**src/rtl/ns_gnrl_pkg.sv**
```systemverilog
// Shared helpers for the ns_gnrl blocks: width functions and one-hot/index conversion.
package ns_gnrl_pkg;

  localparam int unsigned MAX_VEC_W = 32;
  localparam int unsigned MAX_IDX_W = 5;

  // Index width for n entries, never narrower than one bit.
  function automatic int unsigned idx_w(input int unsigned n);
    return (n > 1) ? $clog2(n) : 1;
  endfunction

  // Counter width able to hold the values 0..depth.
  function automatic int unsigned occ_w(input int unsigned depth);
    return $clog2(depth + 1);
  endfunction

  // Binary index of the lowest set bit (0 when no bit is set).
  function automatic logic [MAX_IDX_W-1:0] oh2idx(input logic [MAX_VEC_W-1:0] vec);
    logic [MAX_IDX_W-1:0] idx;
    idx = '0;
    for (int i = MAX_VEC_W - 1; i >= 0; i--) begin
      if (vec[i]) idx = MAX_IDX_W'(i);
    end
    return idx;
  endfunction

  // One-hot vector with bit idx set.
  function automatic logic [MAX_VEC_W-1:0] idx2oh(input logic [MAX_IDX_W-1:0] idx);
    logic [MAX_VEC_W-1:0] oh;
    oh      = '0;
    oh[idx] = 1'b1;
    return oh;
  endfunction

endpackage

```
**src/rtl/ns_gnrl_rsp_demux_if.sv**
```systemverilog
// Command/response bus between the shared target path and the requesters.
interface ns_gnrl_rsp_demux_if #(
  parameter int unsigned ARBT_NUM = 4,
  parameter int unsigned DATA_W   = 32
);

  logic [ARBT_NUM-1:0] grt_vec;
  logic                cmd_vld_i;
  logic                cmd_rdy_i;
  logic                cmd_rdy_o;
  logic                rsp_vld_i;
  logic                rsp_rdy_o;
  logic [DATA_W-1:0]   rsp_data_i;
  logic [ARBT_NUM-1:0] rsp_vld_vec;
  logic [ARBT_NUM-1:0] rsp_rdy_vec;
  logic [DATA_W-1:0]   rsp_data_o;
  logic                ost_full;
  logic                ost_empty;
  logic                err;

  // Demux side
  modport slave (
    input  grt_vec, cmd_vld_i, cmd_rdy_i, rsp_vld_i, rsp_data_i, rsp_rdy_vec,
    output cmd_rdy_o, rsp_rdy_o, rsp_vld_vec, rsp_data_o, ost_full, ost_empty, err
  );

  // Driver side (arbiter, target and requesters)
  modport master (
    output grt_vec, cmd_vld_i, cmd_rdy_i, rsp_vld_i, rsp_data_i, rsp_rdy_vec,
    input  cmd_rdy_o, rsp_rdy_o, rsp_vld_vec, rsp_data_o, ost_full, ost_empty, err
  );

endinterface

```
**src/rtl/ns_gnrl_sync_fifo.sv**
```systemverilog
// Synchronous FIFO with arbitrary depth; pointers wrap by explicit compare.
module ns_gnrl_sync_fifo
  import ns_gnrl_pkg::*;
#(
  parameter int unsigned WIDTH = 2,
  parameter int unsigned DEPTH = 4
) (
  input  logic             clk,
  input  logic             rst,
  input  logic             push_i,
  input  logic             pop_i,
  input  logic [WIDTH-1:0] wdata_i,
  output logic [WIDTH-1:0] rdata_o,
  output logic             full_o,
  output logic             empty_o
);

  localparam int unsigned PTR_W = idx_w(DEPTH);
  localparam int unsigned CNT_W = occ_w(DEPTH);
  localparam logic [PTR_W-1:0] PTR_LAST = PTR_W'(DEPTH - 1);
  localparam logic [CNT_W-1:0] CNT_FULL = CNT_W'(DEPTH);

  logic [WIDTH-1:0] mem_q [DEPTH];
  logic [PTR_W-1:0] wr_ptr_q, wr_ptr_d;
  logic [PTR_W-1:0] rd_ptr_q, rd_ptr_d;
  logic [CNT_W-1:0] cnt_q, cnt_d;
  logic             do_push;
  logic             do_pop;

  assign do_push = push_i & ~full_o;
  assign do_pop  = pop_i & ~empty_o;

  // Next pointers and occupancy; simultaneous push/pop leaves occupancy unchanged.
  always_comb begin
    wr_ptr_d = wr_ptr_q;
    rd_ptr_d = rd_ptr_q;
    cnt_d    = cnt_q;
    if (do_push) wr_ptr_d = (wr_ptr_q == PTR_LAST) ? '0 : wr_ptr_q + PTR_W'(1);
    if (do_pop)  rd_ptr_d = (rd_ptr_q == PTR_LAST) ? '0 : rd_ptr_q + PTR_W'(1);
    case ({do_push, do_pop})
      2'b10:   cnt_d = cnt_q + CNT_W'(1);
      2'b01:   cnt_d = cnt_q - CNT_W'(1);
      default: cnt_d = cnt_q;
    endcase
  end

  // Control state register.
  always_ff @(posedge clk) begin
    if (rst) begin
      wr_ptr_q <= '0;
      rd_ptr_q <= '0;
      cnt_q    <= '0;
    end else begin
      wr_ptr_q <= wr_ptr_d;
      rd_ptr_q <= rd_ptr_d;
      cnt_q    <= cnt_d;
    end
  end

  // Storage; contents are don't-care until written, so no reset.
  always_ff @(posedge clk) begin
    if (do_push) mem_q[wr_ptr_q] <= wdata_i;
  end

  assign rdata_o = mem_q[rd_ptr_q];
  assign full_o  = (cnt_q == CNT_FULL);
  assign empty_o = (cnt_q == '0);

endmodule

```
**src/rtl/ns_gnrl_rsp_demux.sv**
```systemverilog
// Response demux: remembers the owner of each granted command and steers the
// in-order responses back to it. Optional protocol checker: NS_RSP_DEMUX_CHK_EN.
module ns_gnrl_rsp_demux
  import ns_gnrl_pkg::*;
#(
  parameter int unsigned ARBT_NUM  = 4,
  parameter int unsigned OST_DEPTH = 4,
  parameter int unsigned DATA_W    = 32
) (
  input  logic                clk,
  input  logic                rst,
  ns_gnrl_rsp_demux_if.slave  bus
);

  localparam int unsigned IDX_W = idx_w(ARBT_NUM);

  logic             push;
  logic             pop;
  logic             full;
  logic             empty;
  logic [IDX_W-1:0] push_idx;
  logic [IDX_W-1:0] head_idx;

  // Lowest set grant bit becomes the recorded owner.
  assign push_idx = IDX_W'(oh2idx(MAX_VEC_W'(bus.grt_vec)));

  // Command side: ready depends only on the command path and FIFO fullness.
  assign bus.cmd_rdy_o = bus.cmd_rdy_i & ~full;
  assign push          = bus.cmd_vld_i & bus.cmd_rdy_o & (|bus.grt_vec);

  // Response side: route valid/ready to the owner at the FIFO head.
  assign bus.rsp_vld_vec = (bus.rsp_vld_i & ~empty)
                         ? ARBT_NUM'(idx2oh(MAX_IDX_W'(head_idx))) : '0;
  assign bus.rsp_rdy_o   = ~empty & bus.rsp_rdy_vec[head_idx];
  assign bus.rsp_data_o  = bus.rsp_data_i;
  assign pop             = bus.rsp_vld_i & bus.rsp_rdy_o;

  assign bus.ost_full  = full;
  assign bus.ost_empty = empty;

  ns_gnrl_sync_fifo #(
    .WIDTH (IDX_W),
    .DEPTH (OST_DEPTH)
  ) u_ost_fifo (
    .clk     (clk),
    .rst     (rst),
    .push_i  (push),
    .pop_i   (pop),
    .wdata_i (push_idx),
    .rdata_o (head_idx),
    .full_o  (full),
    .empty_o (empty)
  );

`ifdef NS_RSP_DEMUX_CHK_EN
  logic err_q, err_d;
  logic multi_hot;

  assign multi_hot = |(bus.grt_vec & (bus.grt_vec - ARBT_NUM'(1)));

  // Sticky error on multi-hot grant push or response arriving with nothing outstanding.
  always_comb begin
    err_d = err_q;
    if (push && multi_hot)        err_d = 1'b1;
    if (bus.rsp_vld_i && empty)   err_d = 1'b1;
  end

  // Error flag register.
  always_ff @(posedge clk) begin
    if (rst) err_q <= 1'b0;
    else     err_q <= err_d;
  end

  assign bus.err = err_q;
`else
  assign bus.err = 1'b0;
`endif

endmodule

```
**src/flat_wrapper.sv**
```systemverilog
// flat-port wrapper written by rule: the top's interface ports become plain ports
module ns_gnrl_rsp_demux_flat import ns_gnrl_pkg::*;
#(
  parameter int unsigned ARBT_NUM  = 4,
  parameter int unsigned OST_DEPTH = 4,
  parameter int unsigned DATA_W    = 32
)
  (clk, rst, bus_grt_vec, bus_cmd_vld_i, bus_cmd_rdy_i, bus_rsp_vld_i, bus_rsp_data_i, bus_rsp_rdy_vec, bus_cmd_rdy_o, bus_rsp_rdy_o, bus_rsp_vld_vec, bus_rsp_data_o, bus_ost_full, bus_ost_empty, bus_err);
  ns_gnrl_rsp_demux_if #(.ARBT_NUM(ARBT_NUM), .DATA_W(DATA_W)) bus_i ();
  input  logic clk;
  input  logic rst;
  input wire logic [$bits(bus_i.grt_vec)-1:0] bus_grt_vec;
  input wire logic [$bits(bus_i.cmd_vld_i)-1:0] bus_cmd_vld_i;
  input wire logic [$bits(bus_i.cmd_rdy_i)-1:0] bus_cmd_rdy_i;
  input wire logic [$bits(bus_i.rsp_vld_i)-1:0] bus_rsp_vld_i;
  input wire logic [$bits(bus_i.rsp_data_i)-1:0] bus_rsp_data_i;
  input wire logic [$bits(bus_i.rsp_rdy_vec)-1:0] bus_rsp_rdy_vec;
  output wire logic [$bits(bus_i.cmd_rdy_o)-1:0] bus_cmd_rdy_o;
  output wire logic [$bits(bus_i.rsp_rdy_o)-1:0] bus_rsp_rdy_o;
  output wire logic [$bits(bus_i.rsp_vld_vec)-1:0] bus_rsp_vld_vec;
  output wire logic [$bits(bus_i.rsp_data_o)-1:0] bus_rsp_data_o;
  output wire logic [$bits(bus_i.ost_full)-1:0] bus_ost_full;
  output wire logic [$bits(bus_i.ost_empty)-1:0] bus_ost_empty;
  output wire logic [$bits(bus_i.err)-1:0] bus_err;
  assign bus_i.grt_vec = bus_grt_vec;
  assign bus_i.cmd_vld_i = bus_cmd_vld_i;
  assign bus_i.cmd_rdy_i = bus_cmd_rdy_i;
  assign bus_i.rsp_vld_i = bus_rsp_vld_i;
  assign bus_i.rsp_data_i = bus_rsp_data_i;
  assign bus_i.rsp_rdy_vec = bus_rsp_rdy_vec;
  assign bus_cmd_rdy_o = bus_i.cmd_rdy_o;
  assign bus_rsp_rdy_o = bus_i.rsp_rdy_o;
  assign bus_rsp_vld_vec = bus_i.rsp_vld_vec;
  assign bus_rsp_data_o = bus_i.rsp_data_o;
  assign bus_ost_full = bus_i.ost_full;
  assign bus_ost_empty = bus_i.ost_empty;
  assign bus_err = bus_i.err;
  ns_gnrl_rsp_demux #(.ARBT_NUM(ARBT_NUM), .OST_DEPTH(OST_DEPTH), .DATA_W(DATA_W)) u_core (.clk(clk), .rst(rst), .bus(bus_i));
endmodule
```
**config.mk**
```make
export PLATFORM = ihp-sg13g2
export DESIGN_NAME = ns_gnrl_rsp_demux_flat
export DESIGN_NICKNAME = d
export VERILOG_FILES = /design/src/rtl/ns_gnrl_pkg.sv /design/src/rtl/ns_gnrl_rsp_demux_if.sv /design/src/rtl/ns_gnrl_sync_fifo.sv /design/src/rtl/ns_gnrl_rsp_demux.sv /design/src/flat_wrapper.sv
export SDC_FILE = /design/constraint.sdc
export NUM_CORES = 1
export LEC_CHECK = 0
export ABC_CLOCK_PERIOD_IN_PS = 1600
export BUFFER_PORTS_ARGS = -buffer_cell sg13g2_buf_4
export CORE_MARGIN = 20
export CORE_UTILIZATION = 43
export CTS_CLUSTER_DIAMETER = 100
export DETAILED_ROUTE_END_ITERATION = 16
export GPL_TIMING_DRIVEN = 0
export PLACE_DENSITY = 0.87
export SLEW_MARGIN = 15
export SYNTH_ARGS = -nofsm -noshare
export SYNTH_HDL_FRONTEND = slang
export SYNTH_SLANG_ARGS = --single-unit
export TNS_END_PERCENT = 1
```
**constraint.sdc**
```tcl
create_clock -name clk -period 1.6 [get_ports clk]
set_input_delay 0.24 -clock clk [delete_from_list [all_inputs] [get_ports clk]]
set_output_delay 0.24 -clock clk [all_outputs]
set_load 0.005 [all_outputs]
```
# After elaboration in Yosys (flattened, before gate mapping)
# Memory sizes are Yosys's and may differ from the RTL's. A register that Yosys moved wholly into a read port is not among the register bits.
# Cells that the tools add are included.
# word_totals
inputBits	45
ram_bits	8
elab_cells	46
ff_bits	7
out_inout_bits	41
n_memories	1
# op_classes
n_addsub	4
bitwise_logic	10
mux	16
n_lt_le_gt_ge	3
eq_ne	5
reduce_logical	4
# mem_list
memory	words	width	rd	rd_clocked_by_memory_dff	write_ports	line	text
u_core.u_ost_fifo.mem_q	4	2	1	1	1	ns_gnrl_sync_fifo.sv:23	logic [WIDTH-1:0] mem_q [DEPTH];
# op_table
cell	count
2-bit 2-to-1 mux	8
1-bit bitwise AND	8
2-bit == test (second input constant)	3
2-bit by 6-bit less-than comparator with 1-bit output (second input constant)	1
3-bit case mux with 2 select lines	1
2-bit by 1-bit adder with 2-bit output (second input constant)	2
1-bit 2-to-1 mux	4
4-bit 2-to-1 mux	1
4-bit OR reduction	1
3-bit by 1-bit adder with 3-bit output (second input constant)	1
3-bit == test (second input constant)	1
3-bit zero test	1
2-bit by 3-bit less-than comparator with 1-bit output (second input constant)	1
3-bit by 1-bit subtractor with 3-bit output (second input constant)	1
1-bit binary-select mux with 2-bit select	1
1-bit demux with 2-bit select	1
2-bit by 1-bit == test with 1-bit output (second input constant)	1
2-bit by 1-bit >= comparator with 1-bit output (second input constant)	1
1-bit NOT	2
2-bit nonzero test	1
1-bit logical AND	1

# Longest topological paths before layout
# Gate-level depths: netlist of run 1.
# logic_depth
depth_word	8
mapped_depth	6
depth_no_buf	5

# Modules after synthesis
# A second synthesis of run 1 with hierarchy kept.
# hier_totals
hier_cells	126
area_unflattened_um2	1959.6
# modules_own_cells
mod	area_per_inst_um2	instances	cells_per_inst	seq_area_each_um2
ns_gnrl_sync_fifo	1524.1	1	74	832.8
ns_gnrl_rsp_demux	435.5	1	52	0.0

# Worst setup path after synthesis of run 1
# OpenSTA, ideal clock, no wires.
# synth_timing
path_kind	register to register
startpoint	register (tool-made name)
endpoint	register u_core.u_ost_fifo.cnt_q[2]
period_less_slack_ns	1.240
path_stages_with_launch	6
required_ns	1.478
t_arrival_ns	1.118
slack_ns	0.360
setup_ns	0.122
n_path_buf	0
path_cell_list	dfrbpq_1 mux4_1 mux4_1 nand2_2 and4_1 mux2_1
# synth_lines
element	line	text
end signal: assignment	ns_gnrl_sync_fifo.sv:56	cnt_q <= cnt_d;
end: declaration	ns_gnrl_sync_fifo.sv:26	logic [CNT_W-1:0] cnt_q, cnt_d;

==> flow_summary.toml, run 1 <==
[routing]
wl_metal3_um = 2475
wl_per_cell_um = 26.45
wl_metal4_um = 76
viasPerCell = 4.766
drc = 0
ant_nets = 0
firstDrtPassIters = 4
wl_metal2_um = 2765
wirelength_um = 5317
first_iter_violations = 45
vias = 958

[die]
nWellTaps = 0
start_util_pct = 47.64
ioPinCount = 86
row_count = 16
die_h_um = 106.6
coreArea_sq_um = 4006
dieWidth_um = 106.6
dieArea_sq_um = 11370

[setup_path]
slowest_stage = "mux4_1"
crit_required_ns = 1.36
cp.arrival_ns = 1.20
critPathKind = "register to output pin"
worstPathMaxFanout = 4
crit_top_cell = "mux4_1"
worstPathCellList = "mux4_1 > mux4_1 > nor2b_1 > buf_4"
crit-reg2reg-launch = "u_core.u_ost_fifo.cnt_q[0]"
worst_setup_path_end_kind = "output pin"
critPathLaunchType = "register"
cpPeakStageDelay_ns = 0.28

[synthesis]
synth_area_leaders = "dfrbpq_1 (44%), buf_1 (13%), mux2_1 (8.6%)"
synth_ff_type = "dfrbpq_1"
seq_area_frac_synth_pct = 43.63
yosysWarnings = 1
ys_seq_elements = 17
yosysTopAreaCell = "dfrbpq_1"
syn_avg_cell_area_sq_um = 15.65
synth_area_sq_um = 1909
postSynthCellCount = 122
synthDistinctLibCells = 28
synth_top_area_share_pct = 43.63

[timing]
worstMarginPinSlew_ns = 0.3188
drv_fanout = 0
maxSlewViolCount = 0
post-route-period-util_pct = 90.27
fin_tns_setup_ns = 0
finClkSkew_ns = 0.008973
setup_viol = 0
slew_headroom_pct = 87.29
fmax_mhz = 692.4
grt_setup_unrepaired = "no"
hold_violations = 0
fin_crit_ns = 1.444

[clocking]
cts_tree = "built"
cts_resized = 0
cts.sinks = 17
cts_made_buffers = 5
clk_latency_ns = 0.19
cts_buffer_depth = 2
path_clk_slew_ns = 0.06
cts-root-buf = "buf_2"
cts-htree-levels = 2

[grt]
grt_use_total_pct = 6.776
overflow = 0
grt_max_degree = 9
antenna_found_initial = 0
grt_pass1_wl_um = 7804
grt_pass1_vias = 1051

[pwr]
power_frac_seq_pct = 61.4
clkPwrFrac_pct = 15.3
combPwrFrac_pct = 23.2
p_switching_uw = 222.5
p_int_uw = 853.2
p_leak_nw = 92.49
vdd_drop_max_mv = 1.576
power.density_nw_per_um2 = 375.8
switching_share_pct = 20.68

[worst_hold_path]
min_from = "u_core.u_ost_fifo.mem_q[1][0]"
hp-class = "register to register"

[cells_and_area]
fin_nets = 245
drive_gt1_share_pct = 30.35
area_growth_pct = 50.00
diodes = 0
fin_cells = 201

[place]
io_buffer_count = 52
place_hpwl_um = 4804
place_congestion = 0.6619
placedCellCount = 192

[flow_run]
cap_violations = 0

[run_status]
status = "complete, no violations"
-- cell usage after synthesis (2+ instances only) --
master,number
and2_1,2
mux4_1,3
mux2_1,9
nand2_1,7
nor2_1,11
xnor2_1,3
nand2b_1,2
xor2_1,2
buf_1,35
nand3_1,4
nor2_2,3
nor2b_1,5
dfrbpq_1,17
inv_1,2
a21oi_1,4
-- area by class of cell --
cell class	instances	area [sq um]
plain buffers	35	254.0
clock buffers	5	45.36
clock inverters	3	16.33
fillers	191	1143
inverters	2	10.89
multi-input cells	66	796.5
flip-flops and latches	17	832.8
tie cells	18	130.6
repair buffers	55	776.6
-- power groups by stage --
stage / Clock (mW) / Sequential (mW) / Combinational, mW
CTS: 0.171 / 0.661 / 0.249
global placement: 0 / 0.668 / 0.237
floorplan: 0 / 0.661 / 0.133
detailed placement: 0 / 0.671 / 0.248
global route: 0.183 / 0.666 / 0.272
finish: 0.165 / 0.661 / 0.250
-- per-layer routing --
layer   part of all wire [%]  track usage (%)
Metal5                     0                0
Metal4                   1.4                0
Metal3                    47            10.46
Metal2                    52            17.56
-- critical path, delay by kind of cell (launching register included) --
kind                   cells  cell delay, ns
flip-flops                 1            0.24
buffers and inverters      1            0.10
multiplexers               2            0.55
AND/OR/NAND/NOR            1            0.13
-- final timing paths --
kind | cells past startpoint | endpoint | slack (ns)
max | 4 | bus_rsp_rdy_o | 0.16
min | 1 | u_core.u_ost_fifo.mem_q[1][0] | 0.33
max reg2reg | 7 | u_core.u_ost_fifo.mem_q[2][0] | 0.21
min reg2reg | 1 | u_core.u_ost_fifo.mem_q[1][0] | 0.33
-- cells by family after synthesis --
kind of cell / count (synthesis) / synth area share (%)
buffers and inverters: 37 / 13.88
AOI/OAI and AO/OA: 7 / 3.802
DFF: 17 / 43.63
other: 2 / 0.7605
xor gates and xnor gates: 5 / 3.802
and+or+nand+nor: 42 / 19.58
muxes: 12 / 14.54
-- metrics by stage --
stage | setup WS (ns) | cell area (sq um) | hold WS [ns] | util [%] | power (mW)
5_1_grt | 0.07181 | 2863 | 0.3295 | 71.47 | 1.121
6_report | 0.1558 | 2863 | 0.3309 | 71.47 | 1.076
3_3_place_gp | 0.2649 | 2780 | 0.3121 | 69.38 | 0.9048
4_1_cts | 0.07785 | 2856 | 0.3272 | 71.29 | 1.081
3_5_place_dp | 0.2379 | 2794 | 0.3176 | 69.75 | 0.9189
2_1_floorplan | 0.3602 | 2025 | 0.2988 | - | 0.7944
-- placed cells by master, fill, tap and decap left out --
| master | count |
|---|---|
| buf_1 | 38 |
| nor2_2 | 3 |
| buf_2 | 5 |
| nor4_1 | 1 |
| nor3_1 | 1 |
| tielo | 1 |
| o21ai_1 | 1 |
| nand4_1 | 1 |
| buf_4 | 52 |
| inv_1 | 5 |
| or2_1 | 1 |
| nand2b_1 | 2 |
| nor2_1 | 11 |
| tiehi | 17 |
| or4_1 | 1 |
| a221oi_1 | 1 |
| xnor2_1 | 3 |
| a21o_1 | 1 |
| a21oi_1 | 4 |
| nand2_2 | 1 |
| mux2_1 | 9 |
| and3_1 | 1 |
| mux4_1 | 3 |
| nand3_1 | 4 |
| xor2_1 | 2 |
| dfrbpq_1 | 17 |
| and4_1 | 1 |
| nor2b_1 | 5 |
| nand2_1 | 7 |
| and2_1 | 2 |
-- repair_timing --
| item | 4_1_cts | 5_1_grt |
|---|---|---|
| setup buffers | 0 | 1 |
| hold buffers | 0 | 0 |
| setup endpoints to repair | 0 | 1 |
Note: power is estimated with default switching activity, not from simulation.
==> run 2, diff against run 1 <==
- CORE_UTILIZATION: 43 -> 30
- CTS_CLUSTER_SIZE: not set -> 5
- PLACE_DENSITY: 0.87 -> 0.65
==> run 2 against run 1 <==
  * First-iteration DRC count decreased by 18%
  * Die area rose by 26%
  * Setup slack got worse by 0.065 ns
  * Clock-buffer cell count unchanged
  * Total power up 5.0%
  * Final cell count decreased by 0.50%
  * Sequential share of layout area shrank 0.20 points
  * Via count shrank 3.1%
  * Utilization fell by 23 points
  * Largest power group unchanged
  * Highest routed layer unchanged
==> flow_summary.toml, run 2 (synthesized netlist as in run 1, its figures left out) <==
[timing]
slew_headroom_pct = 87.24
maxSlewViolCount = 0
drv_fanout = 0
grt_setup_unrepaired = "no"
post-route-period-util_pct = 94.36
fin_hold_ws_ns = 0.3194
hold_violations = 0
fin_crit_ns = 1.510
worstMarginPinSlew_ns = 0.3200
finClkSkew_ns = 0.006109
fmax_mhz = 662.4
setup_viol = 0
fin_tns_setup_ns = 0

[die]
start_util_pct = 31.88
dieWidth_um = 119.8
die_h_um = 119.8
nWellTaps = 0
ioPinCount = 86
coreArea_sq_um = 5988
row_count = 20
dieArea_sq_um = 14340

[grt]
grt_use_total_pct = 5.168
antenna_found_initial = 0
grt_max_degree = 9
grt_pass1_vias = 950
overflow = 0
grt_pass1_wl_um = 7740

[clocking]
cts-htree-levels = 2
clk_latency_ns = 0.19
post-cts-setup-buffer-count = 0
cts_made_buffers = 5
cts_resized = 0
cts.sinks = 17
cts_buffer_depth = 2
ctsHoldBuffers = 0
cts-root-buf = "buf_4"
path_clk_slew_ns = 0.04
cts_tree = "built"

[run_status]
status = "complete, no violations"

[setup_path]
critPathKind = "register to output pin"
critPathLaunchType = "register"
worst_setup_path_end_kind = "output pin"
crit_required_ns = 1.36
cp.arrival_ns = 1.27
worstPathMaxFanout = 5

[cells_and_area]
area_growth_pct = 51.05
drive_gt1_share_pct = 30.50
diodes = 0
final_cell_mix = "buf_4 (57), buf_1 (37), dfrbpq_1 (17), tiehi (17), nor2_1 (11)"
final_common_cell = "buf_4"
final_core_utilization_pct = 48.15
fin_cells = 200
layout.area.seq_sq_um = 832.8
fin_nets = 244
nFillCells = 369
multi_input_area_sq_um = 796.5

[pwr]
p_leak_nw = 211.4
vdd_drop_max_mv = 1.494
power.density_nw_per_um2 = 391.9

[routing]
wl_per_cell_um = 26.55
wirelength_um = 5309
vias = 928
firstDrtPassIters = 4
viasPerCell = 4.640
ant_nets = 0
drc = 0
first_iter_violations = 37

[place]
io_buffer_count = 52
place_hpwl_um = 4794
place_congestion = 0.5483
placedCellCount = 192

[worst_hold_path]
hp-class = "register to register"

[flow_run]
cap_violations = 0
-- run 2: cell type report --
cell class,count,area share (%)
Clock inverter,3,0.5664
Clock buffer,5,2.517
Timing Repair Buffer,54,26.68
Buffer,35,8.811
Sequential cell,17,28.89
Inverter,2,0.3776
Tie cell,18,4.531
Multi-Input combinational cell,66,27.63
-- run 2: routing by layer --
layer   wire length (um)  global-route usage, %  vias to the layer above
Metal1                 -                      -                      525
Metal2              3284                  14.98                      394
Metal3              1996                  6.781                        9
Metal4                28                      0                        0
Metal5                 0                      0                        -
-- run 2: worst paths after layout --
path                            depth (start not counted)                            end                           from  slack, ns
worst min-delay path                                    1  u_core.u_ost_fifo.mem_q[3][0]  u_core.u_ost_fifo.mem_q[3][0]       0.32
worst max register to register                          7  u_core.u_ost_fifo.mem_q[2][0]     u_core.u_ost_fifo.cnt_q[0]       0.21
worst min register to register                          1  u_core.u_ost_fifo.mem_q[3][0]  u_core.u_ost_fifo.mem_q[3][0]       0.32
worst max-delay path                                    4                  bus_rsp_rdy_o                       register       0.09
-- run 2: power breakdown --
group	total, mW	switching [mW]	internal, mW
clock network	0.221	0.100	0.120
logic	0.247	0.0972	0.149
registers	0.663	0.0250	0.638
-- run 2: through the flow --
stage / cell area (sq um) / total power [mW] / setup WS (ns)
floorplan: 2025 / 0.7944 / 0.3602
global placement: 2780 / 0.9077 / 0.2386
detailed placement: 2794 / 0.9187 / 0.1962
CTS: 2883 / 1.141 / 0.06307
global route: 2883 / 1.183 / 0.01260
finish: 2883 / 1.130 / 0.09029
-- run 2: critical path, stage by stage (launching register included) --
cell and delay [ns]:
dfrbpq_1 0.23, mux4_1 0.33, mux4_1 0.30, nor2b_1 0.13
buf_4 0.10
==> run 3, diff against run 2 <==
- ABC_CLOCK_PERIOD_IN_PS: 1600 -> 1460
- clock period: 1.6 -> 1.46 ns (I/O delays scaled with it)
==> run 3 against run 2 <==
  * Register-to-register slack got worse by 0.07 ns
  * Critical path depth did not move
  * Sequential cell count did not move
  * Worst hold slack barely moved
  * Setup slack got worse by 0.011 ns
  * Clock skew barely moved
  * Final cell count rose by 1.0%
  * Via count rose by 1.5%
  * Sequential power rose by 9.5%
  * Clock power rose by 9.5%
==> flow_summary.toml, run 3 (synthesized netlist as in run 1, its figures left out) <==
[cells_and_area]
layout.area.seq_sq_um = 832.8
final_common_cell = "buf_4"
drive_gt1_share_pct = 30.69
multi_input_area_sq_um = 796.5
fin_cells = 202
fin_nets = 246
nFillCells = 368
area_growth_pct = 51.90
diodes = 0
final_cell_mix = "buf_4 (57), buf_1 (38), dfrbpq_1 (17), tiehi (17), nor2_1 (11)"

[die]
dieWidth_um = 119.8
nWellTaps = 0
start_util_pct = 31.88
die_h_um = 119.8
dieArea_sq_um = 14340
ioPinCount = 86
row_count = 20
coreArea_sq_um = 5988

[pwr]
combPwrFrac_pct = 22.1
power.density_nw_per_um2 = 428.8
p_int_uw = 998.2
vdd_drop_max_mv = 1.709
power_frac_seq_pct = 58.4
switching_share_pct = 19.69
p_switching_uw = 244.8
clkPwrFrac_pct = 19.5
p_leak_nw = 210.9

[setup_path]
critPathKind = "register to output pin"
worstPathMaxFanout = 3
crit_required_ns = 1.24
cp.arrival_ns = 1.16
critPathLaunchType = "register"
worst_setup_path_end_kind = "output pin"

[timing]
drv_fanout = 0
post-route-period-util_pct = 94.59
maxSlewViolCount = 0
fmax_mhz = 724.1
fin_tns_setup_ns = 0
finClkSkew_ns = 0.006293
setup_viol = 0
slew_headroom_pct = 87.95
grt_setup_unrepaired = "no"
hold_violations = 0
fin_crit_ns = 1.381
worstMarginPinSlew_ns = 0.3021

[grt]
grt_use_total_pct = 5.168
grt_pass1_wl_um = 7747
overflow = 0
antenna_found_initial = 0
grt_pass1_vias = 954
grt_max_degree = 9

[clocking]
cts-root-buf = "buf_4"
ctsHoldBuffers = 0
cts_tree = "built"
cts-htree-levels = 2
cts_buffer_depth = 2
clk_latency_ns = 0.19
cts_made_buffers = 5
path_clk_slew_ns = 0.04
cts.sinks = 17

[routing]
ant_nets = 0
wirelength_um = 5314
first_iter_violations = 31
viasPerCell = 4.663
wl_per_cell_um = 26.31
vias = 942
drc = 0
firstDrtPassIters = 4

[place]
placedCellCount = 192
place_congestion = 0.5483
place_hpwl_um = 4794
io_buffer_count = 52

[worst_hold_path]
hp-class = "register to register"

[flow_run]
cap_violations = 0

[run_status]
status = "complete, no violations"
[run 3: cell types whose count changed in the layout (fill, tap and decap cells not counted), sizes merged]
cell / delta
buf: +2
[run 3: worst paths after layout]
kind                                 start                       endpoint  slack (ns)  cells after the start
min          u_core.u_ost_fifo.mem_q[3][0]  u_core.u_ost_fifo.mem_q[3][0]        0.32                      1
max                               register                  bus_rsp_rdy_o        0.08                      4
min reg2reg  u_core.u_ost_fifo.mem_q[3][0]  u_core.u_ost_fifo.mem_q[3][0]        0.32                      1
max reg2reg     u_core.u_ost_fifo.cnt_q[0]  u_core.u_ost_fifo.mem_q[2][0]        0.14                      7
[run 3: cell type report]
class / instances / area share, %
buffer: 35 / 8.761
multi-input combinational: 66 / 27.47
timing repair buffer: 56 / 27.10
sequential: 17 / 28.72
tie: 18 / 4.506
clock inverter: 3 / 0.5632
clock buffer: 5 / 2.503
inverter: 2 / 0.3755
[run 3: metrics by stage]
stage / total power, mW / hold WS (ns) / instance area, sq um / util, % / setup WS, ns
3_3_place_gp: 0.9947 / 0.3095 / 2780 / 46.42 / 0.09862
2_1_floorplan: 0.8705 / 0.2988 / 2025 / - / 0.2202
4_1_cts: 1.253 / 0.3203 / 2890 / 48.27 / 0.004425
6_report: 1.243 / 0.3194 / 2899 / 48.42 / 0.07902
5_1_grt: 1.302 / 0.3307 / 2899 / 48.42 / 0.005601
3_5_place_dp: 1.007 / 0.3119 / 2794 / 46.67 / 0.05616
[run 3: metal layers]
layer / global-route usage [%] / wire length (um) / share of wire (%) / up-vias
Metal5: 0 / 0 / 0 / -
Metal1: - / - / - / 528
Metal2: 14.98 / 3252 / 61 / 408
Metal3: 6.781 / 2023 / 38 / 6
Metal4: 0 / 38 / 0.72 / 0
[run 3: worst max-delay path: stages (launching register included)]
cell and delay [ns]:
dfrbpq_1 0.23, mux4_1 0.28, mux4_1 0.25, nor2b_1 0.12, buf_4 0.10
[run 3: power by group through the flow]
stage / Combinational (mW) / Sequential, mW / Clock [mW]
global placement: 0.262 / 0.732 / 0
finish: 0.275 / 0.726 / 0.242
CTS: 0.276 / 0.727 / 0.250
floorplan: 0.146 / 0.725 / 0
global route: 0.300 / 0.731 / 0.271
detailed placement: 0.273 / 0.734 / 0
[run 3: what timing repair did]
item	in CTS	in global routing
endpoints found under the setup margin	1	5
setup buffers	1	1
gates resized for setup	0	1
